## config.mk

```make
export PLATFORM = ihp-sg13g2
export DESIGN_NAME = reg_file_sb_flat
export DESIGN_NICKNAME = d
export VERILOG_FILES = /design/src/rtl/reg_file_sb_pkg.sv /design/src/rtl/reg_file_sb_if.sv /design/src/rtl/reg_file_sb_sb_counter.sv /design/src/rtl/reg_file_sb.sv /design/src/flat_wrapper.sv
export SDC_FILE = /design/constraint.sdc
export NUM_CORES = 2
export LEC_CHECK = 0
export BUFFER_PORTS_ARGS = -buffer_cell sg13g2_buf_2
export CORE_ASPECT_RATIO = 0.9
export CORE_MARGIN = 20
export CORE_UTILIZATION = 55
export CTS_BUF_LIST = sg13g2_buf_4 sg13g2_buf_8
export CTS_CLUSTER_DIAMETER = 120
export DETAILED_ROUTE_END_ITERATION = 8
export PLACE_DENSITY_LB_ADDON = 0.15
export SYNTH_ARGS = -nofsm -noshare
export SYNTH_HDL_FRONTEND = slang
export SYNTH_SLANG_ARGS = --single-unit
```

## constraint.sdc

```tcl
create_clock -name clk -period 1.2 [get_ports clk]
set_input_delay 0.06 -clock clk [delete_from_list [all_inputs] [get_ports clk]]
set_output_delay 0.06 -clock clk [all_outputs]
set_load 0.02 [all_outputs]
```

## src/rtl/reg_file_sb_pkg.sv

```systemverilog
// reg_file_sb_pkg: shared constants for the register file and its scoreboard
package regfile_pkg;
  localparam int DATA_W_DEFAULT = 32;
  localparam int REG_ADDR_W = 5;
  localparam int NUM_REGS = 32;
  localparam logic [REG_ADDR_W-1:0] REG_ZERO = 5'd0;
endpackage

```

## src/rtl/reg_file_sb_if.sv

```systemverilog
// reg_file_sb_if: decode/write-back bundle for the register file.
//   master (decode + write-back) drives ra1, ra2, we, wa, wd, iss_en, iss_dst.
//   slave (register file) drives rd1, rd2, busy1, busy2, iss_full.
interface reg_file_sb_if
  import regfile_pkg::*;
#(
  parameter int DATA_W = DATA_W_DEFAULT
);
  logic [REG_ADDR_W-1:0] ra1, ra2, wa, iss_dst;
  logic [DATA_W-1:0] rd1, rd2, wd;
  logic we, iss_en, busy1, busy2, iss_full;
  modport master(
    output ra1, ra2, we, wa, wd, iss_en, iss_dst,
    input  rd1, rd2, busy1, busy2, iss_full
  );
  modport slave(
    input  ra1, ra2, we, wa, wd, iss_en, iss_dst,
    output rd1, rd2, busy1, busy2, iss_full
  );
endinterface

```

## src/rtl/reg_file_sb_sb_counter.sv

```systemverilog
// sb_counter: saturating up/down count of in-flight writes to one register.
//   clk, rst (async active-low); inc_i / dec_i request a step;
//   nz_o = count nonzero, full_o = count saturated, one_o = count equals 1.
//   Requests that would overflow or underflow are dropped; inc+dec cancel.
module sb_counter #(
  parameter int CNT_W = 2
) (
  input  logic clk,
  input  logic rst,
  input  logic inc_i,
  input  logic dec_i,
  output logic nz_o,
  output logic full_o,
  output logic one_o
);
  logic [CNT_W-1:0] cnt_q, cnt_d;
  logic up, dn;
  assign nz_o = |cnt_q;
  assign full_o = &cnt_q;
  assign one_o = cnt_q == CNT_W'(1);
  always_comb begin
    up = inc_i && !full_o;
    dn = dec_i && nz_o;
    cnt_d = (up && !dn) ? cnt_q + 1'b1 : (dn && !up) ? cnt_q - 1'b1 : cnt_q;
  end
  always_ff @(posedge clk or negedge rst)
    if (!rst) cnt_q <= '0;
    else cnt_q <= cnt_d;
endmodule

```

## src/rtl/reg_file_sb.sv

```systemverilog
// reg_file_sb: 32x32 MIPS register file with per-register outstanding-write scoreboard.
//   clk, rst (async active-low); bus: reg_file_sb_if.slave (reads, write-back, issue, hazard flags).
//   REGFILE_BYPASS_EN: forward same-cycle write-back data to the read ports and
//   drop busy when that write retires the last outstanding write.
module reg_file_sb
  import regfile_pkg::*;
#(
  parameter int DATA_W = DATA_W_DEFAULT,
  parameter int CNT_W = 2
) (
  input logic clk,
  input logic rst,
  reg_file_sb_if.slave bus
);
`ifdef REGFILE_BYPASS_EN
  localparam bit BYP = 1'b1;
`else
  localparam bit BYP = 1'b0;
`endif
  logic [DATA_W-1:0] regs_q [NUM_REGS];
  logic [NUM_REGS-1:0] nz, full, one;
  logic hit1, hit2;
  always_ff @(posedge clk or negedge rst)
    if (!rst) for (int i = 0; i < NUM_REGS; i++) regs_q[i] <= '0;
    else if (bus.we && bus.wa != REG_ZERO) regs_q[bus.wa] <= bus.wd;
  assign nz[0] = 1'b0;
  assign full[0] = 1'b0;
  assign one[0] = 1'b0;
  for (genvar r = 1; r < NUM_REGS; r++) begin : g_cnt
    sb_counter #(.CNT_W(CNT_W)) u_cnt (
      .clk(clk),
      .rst(rst),
      .inc_i(bus.iss_en && bus.iss_dst == REG_ADDR_W'(r)),
      .dec_i(bus.we && bus.wa == REG_ADDR_W'(r)),
      .nz_o(nz[r]),
      .full_o(full[r]),
      .one_o(one[r])
    );
  end
  always_comb begin
    hit1 = BYP && bus.we && bus.wa == bus.ra1;
    hit2 = BYP && bus.we && bus.wa == bus.ra2;
    bus.rd1 = bus.ra1 == REG_ZERO ? '0 : hit1 ? bus.wd : regs_q[bus.ra1];
    bus.rd2 = bus.ra2 == REG_ZERO ? '0 : hit2 ? bus.wd : regs_q[bus.ra2];
    bus.busy1 = nz[bus.ra1] && !(hit1 && one[bus.ra1]);
    bus.busy2 = nz[bus.ra2] && !(hit2 && one[bus.ra2]);
    bus.iss_full = full[bus.iss_dst];
  end
endmodule

```

## src/flat_wrapper.sv

```systemverilog
// flat-port wrapper written by rule: the top's interface ports become plain ports
module reg_file_sb_flat import regfile_pkg::*;
#(
  parameter int DATA_W = DATA_W_DEFAULT,
  parameter int CNT_W = 2
)
  (clk, rst, bus_ra1, bus_ra2, bus_we, bus_wa, bus_wd, bus_iss_en, bus_iss_dst, bus_rd1, bus_rd2, bus_busy1, bus_busy2, bus_iss_full);
  reg_file_sb_if #(.DATA_W(DATA_W)) bus_i ();
  input logic clk;
  input logic rst;
  input wire logic [$bits(bus_i.ra1)-1:0] bus_ra1;
  input wire logic [$bits(bus_i.ra2)-1:0] bus_ra2;
  input wire logic [$bits(bus_i.we)-1:0] bus_we;
  input wire logic [$bits(bus_i.wa)-1:0] bus_wa;
  input wire logic [$bits(bus_i.wd)-1:0] bus_wd;
  input wire logic [$bits(bus_i.iss_en)-1:0] bus_iss_en;
  input wire logic [$bits(bus_i.iss_dst)-1:0] bus_iss_dst;
  output wire logic [$bits(bus_i.rd1)-1:0] bus_rd1;
  output wire logic [$bits(bus_i.rd2)-1:0] bus_rd2;
  output wire logic [$bits(bus_i.busy1)-1:0] bus_busy1;
  output wire logic [$bits(bus_i.busy2)-1:0] bus_busy2;
  output wire logic [$bits(bus_i.iss_full)-1:0] bus_iss_full;
  assign bus_i.ra1 = bus_ra1;
  assign bus_i.ra2 = bus_ra2;
  assign bus_i.we = bus_we;
  assign bus_i.wa = bus_wa;
  assign bus_i.wd = bus_wd;
  assign bus_i.iss_en = bus_iss_en;
  assign bus_i.iss_dst = bus_iss_dst;
  assign bus_rd1 = bus_i.rd1;
  assign bus_rd2 = bus_i.rd2;
  assign bus_busy1 = bus_i.busy1;
  assign bus_busy2 = bus_i.busy2;
  assign bus_iss_full = bus_i.iss_full;
  reg_file_sb #(.DATA_W(DATA_W), .CNT_W(CNT_W)) u_core (.clk(clk), .rst(rst), .bus(bus_i));
endmodule
```

==> impl_metrics.env <==
export IMPL_status="complete, but fails checks"
export IMPL_violations="fanout limit, setup timing"
export IMPL_synth_xor_area_share_pct=0
export IMPL_routed_wl_mm=265.5
export IMPL_start_util_pct=55.91
export IMPL_vias=41489
export IMPL_combPwrFrac_pct=17.7
export IMPL_clock_latency_ns=0.47
export IMPL_p_switching_mw=19.50
export IMPL_post_dp_hpwl_mm=202.9
export IMPL_crit_path_end_kind="output pin"
export IMPL_fin_nets=5565
export IMPL_synth_compound_area_share_pct=4.368
export IMPL_p_int_mw=78.93
export IMPL_critPathKind="flop to output pin"
export IMPL_worstPathCellList="mux2_1 -> a221oi_1 -> or2_1 -> a221oi_1 -> buf_2 -> a21o_2 -> buf_8"
export IMPL_drtIter0Drc=2526
export IMPL_fmax_mhz=607.9
export IMPL_cp_top_family="compound AO/OA/AOI/OAI gates"
export IMPL_r2r_start="u_core.g_cnt[9].u_cnt.cnt_q[1]"
export IMPL_rrSetupSlack_ns=0.32
export IMPL_drv_fanout=1
export IMPL_cp_num_buf_inv=2
export IMPL_synth_cell_types=35
export IMPL_synth_mux_area_share_pct=36.55
export IMPL_synth_comb_area_leader="multiplexers"
export IMPL_cts_tree="built"
export IMPL_grt_antenna_before_repair=1
export IMPL_cp_max_fo=2
export IMPL_rsz0062_at_grt="true"
export IMPL_grt_pass1_wl_mm=375.1
export IMPL_seq_area_frac_synth_pct=47.41
export IMPL_area_growth_pct=16.55
export IMPL_crit_top_cell="a221oi_1"
export IMPL_firstDrtPassIters=5
export IMPL_fin_crit_sh_pct=137.1
export IMPL_synth_seq_cells=1054
export IMPL_startpoint="u_core.regs_q[846]"
export IMPL_maxCapViolations=0
export IMPL_wl_per_cell_um=48.18
export IMPL_synthFlopType="dfrbpq_1"
export IMPL_yosys_top_cells_area="dfrbpq_1 (47%), mux2_1 (20%), mux4_1 (16%)"
export IMPL_grt_usage_pct=14.13
export IMPL_p_leak_nw=5389
export IMPL_cp_arrival_ns=1.58
export IMPL_hold_path_class="input pin to flop"
export IMPL_cpPeakStageDelay_ns=0.27
export IMPL_nWellTaps=0
export IMPL_maxSlewHeadroom_pct=82.98
export IMPL_yosys_area_share_simple_pct=4.483
export IMPL_yosys_warnings=1
export IMPL_critical_path_depth=7
export IMPL_finalMaxSlewViolations=0
export IMPL_gp_congestion=0.5062
export IMPL_p_per_area_nw_per_um2=775.4
export IMPL_drtAntennaViolNets=0
export IMPL_startpoint_type="flop"
export IMPL_timing_rr_end="u_core.g_cnt[9].u_cnt.cnt_q[0]"
export IMPL_drcViolationCount=0
export IMPL_die_area_um2=235300
export IMPL_coreArea_um2=194800
export IMPL_vias_per_cell=7.527
export IMPL_synth_most_common_cell="mux2_1"
export IMPL_cp_data_required_time_ns=1.14
export IMPL_synth_top_area_share_pct=47.41
export IMPL_syn_inst=4357
export IMPL_setup_violations=67
export IMPL_syn_area_per_cell_um2=25.00
export IMPL_chipWidth_um=509.1
export IMPL_synth_area_um2=108900
export IMPL_clock_skew_ns=0.01590
export IMPL_gr_total_overflow=0
export IMPL_setup_worst_path_end="bus_rd2[14]"
export IMPL_synth_common_cells="mux2_1 (1211), dfrbpq_1 (1054), mux4_1 (468)"
export IMPL_synthesis_nets=4413
export IMPL_rows=110
export IMPL_antenna_cells=0
export IMPL_clkTransAtPathRegs_ns=0.03
export IMPL_reg2reg_depth=4
export IMPL_vdd_drop_max_uv=16530
export IMPL_final_layout_size_suffix_gt1_share_pct=27.29
export IMPL_hold_viol_final=0
export IMPL_power_mw=98.44
export IMPL_critical_path_slowest_cell="a221oi_1"
export IMPL_cts_num_sinks=1054
export IMPL_io_pins=123
export IMPL_grt_start_max_net_pins=17
export IMPL_layout_setup_ws_ns=-0.4450
export IMPL_cts_buffer_depth=4
export IMPL_whs_ns=0.07262
export IMPL_tightest_slew_ns=0.4267
export IMPL_power_frac_seq_pct=61.2
export IMPL_htreeDepth=5
export IMPL_grt_pass1_vias=43259
export IMPL_cts_root_buf="buf_8"
export IMPL_pwr_share_clk_pct=21.1
export IMPL_cts_buffers=181
export IMPL_swShare_pct=19.81
export IMPL_synth_area_leader_cell="dfrbpq_1"
export IMPL_die_h_um=462.2
export IMPL_period_needed_ns=1.645
export IMPL_port_buffers=122
[power by group through the flow]
stage | registers, mW | logic, mW | clock network, mW
finish | 60.3 | 17.4 | 20.7
global route | 60.8 | 18.4 | 21.9
CTS | 60.0 | 17.0 | 20.6
detailed placement | 60.1 | 15.8 | 0
global placement | 60.0 | 15.6 | 0
floorplan | 58.7 | 11.6 | 0
[cell usage in the layout (no fill, tap or decap), types with 3 or more instances in the layout]
cell	count
a21o_1	15
a21oi_1	103
a21oi_2	12
a221oi_1	51
a22oi_1	138
and2_1	16
and3_1	7
and4_1	3
buf_1	670
buf_16	49
buf_2	328
buf_4	111
buf_8	517
dfrbpq_1	685
dfrbpq_2	369
dlygate4sd3_1	44
inv_1	39
inv_2	7
mux2_1	1210
mux4_1	468
nand2_1	109
nand2_2	42
nand2b_1	64
nand3_1	52
nand3b_1	15
nand4_1	4
nor2_1	64
nor2_2	37
nor2b_1	31
nor2b_2	12
nor3_1	47
nor3_2	11
nor4_1	5
nor4_2	4
o21ai_1	139
or2_1	28
[repair_timing]
item	in CTS	in global routing
cloned	0	0
pin swaps	119	80
setup buffers	97	33
hold endpoints to repair	855	0
resized for setup	408	171
endpoints found under the setup margin	67	83
hold buffers	44	0
[sequential cells by signal, summed over array words and instances (netlist names)]
| register | cells |
|---|---|
| u_core.g_cnt.u_cnt.cnt_q | 62 |
| u_core.regs_q | 992 |
[through the flow]
stage	worst slack [ns]	utilization [%]	instance area, um2	instances	TNS, ns
5_1_grt	-0.6013	65.17	126900	5512	-26.86
6_report	-0.4450	65.17	126900	5512	-17.41
3_3_place_gp	-0.3872	61.05	118900	5155	-24.71
2_1_floorplan	0.1225	-	108900	4357	0
4_1_cts	-0.4887	64.79	126200	5481	-21.99
3_5_place_dp	-0.5539	61.05	118900	5156	-28.11
[tightest hold or removal path: cells and delay by family]
family                 cells  cell delay, ns
AO/OA/AOI/OAI              1            0.05
AND/OR/NAND/NOR            2            0.11
buffers and inverters      3            0.30
[layer usage]
metal	vias to the layer above	global-route usage, %	share of wire, %	wire, um
Metal2	20441	32.00	49	130600
Metal4	22	0.2325	2.5	6680
Metal3	1009	24.82	48	128000
Metal1	20017	-	-	-
Metal5	-	0.02155	0.083	221
[logic make-up after synthesis]
group / count (synthesis)
compound gates: 460
simple gates: 554
buf+inv: 610
flops: 1054
mux: 1679
[how the worst min path moves through the flow]
stage,startpoint,end,cells after the start
floorplan,rst,u_core.g_cnt[10].u_cnt.cnt_q[0],0
global placement,bus_wd[9],u_core.regs_q[937],2
detailed placement,bus_wd[9],u_core.regs_q[809],2
CTS,bus_iss_dst[4],u_core.g_cnt[6].u_cnt.cnt_q[0],5
global route,bus_iss_dst[4],u_core.g_cnt[6].u_cnt.cnt_q[0],5
finish,bus_wa[3],u_core.g_cnt[20].u_cnt.cnt_q[0],6
[area by class of cell]
type	instances	area [um2]
clock buffer	185	4364
fill	8511	67850
inverter	45	255.8
multi-input combinational	2693	49800
timing repair buffer	1534	20220
clock inverter	1	7.258
sequential	1054	52300
No activity file was read; power rests on OpenSTA's default activity.
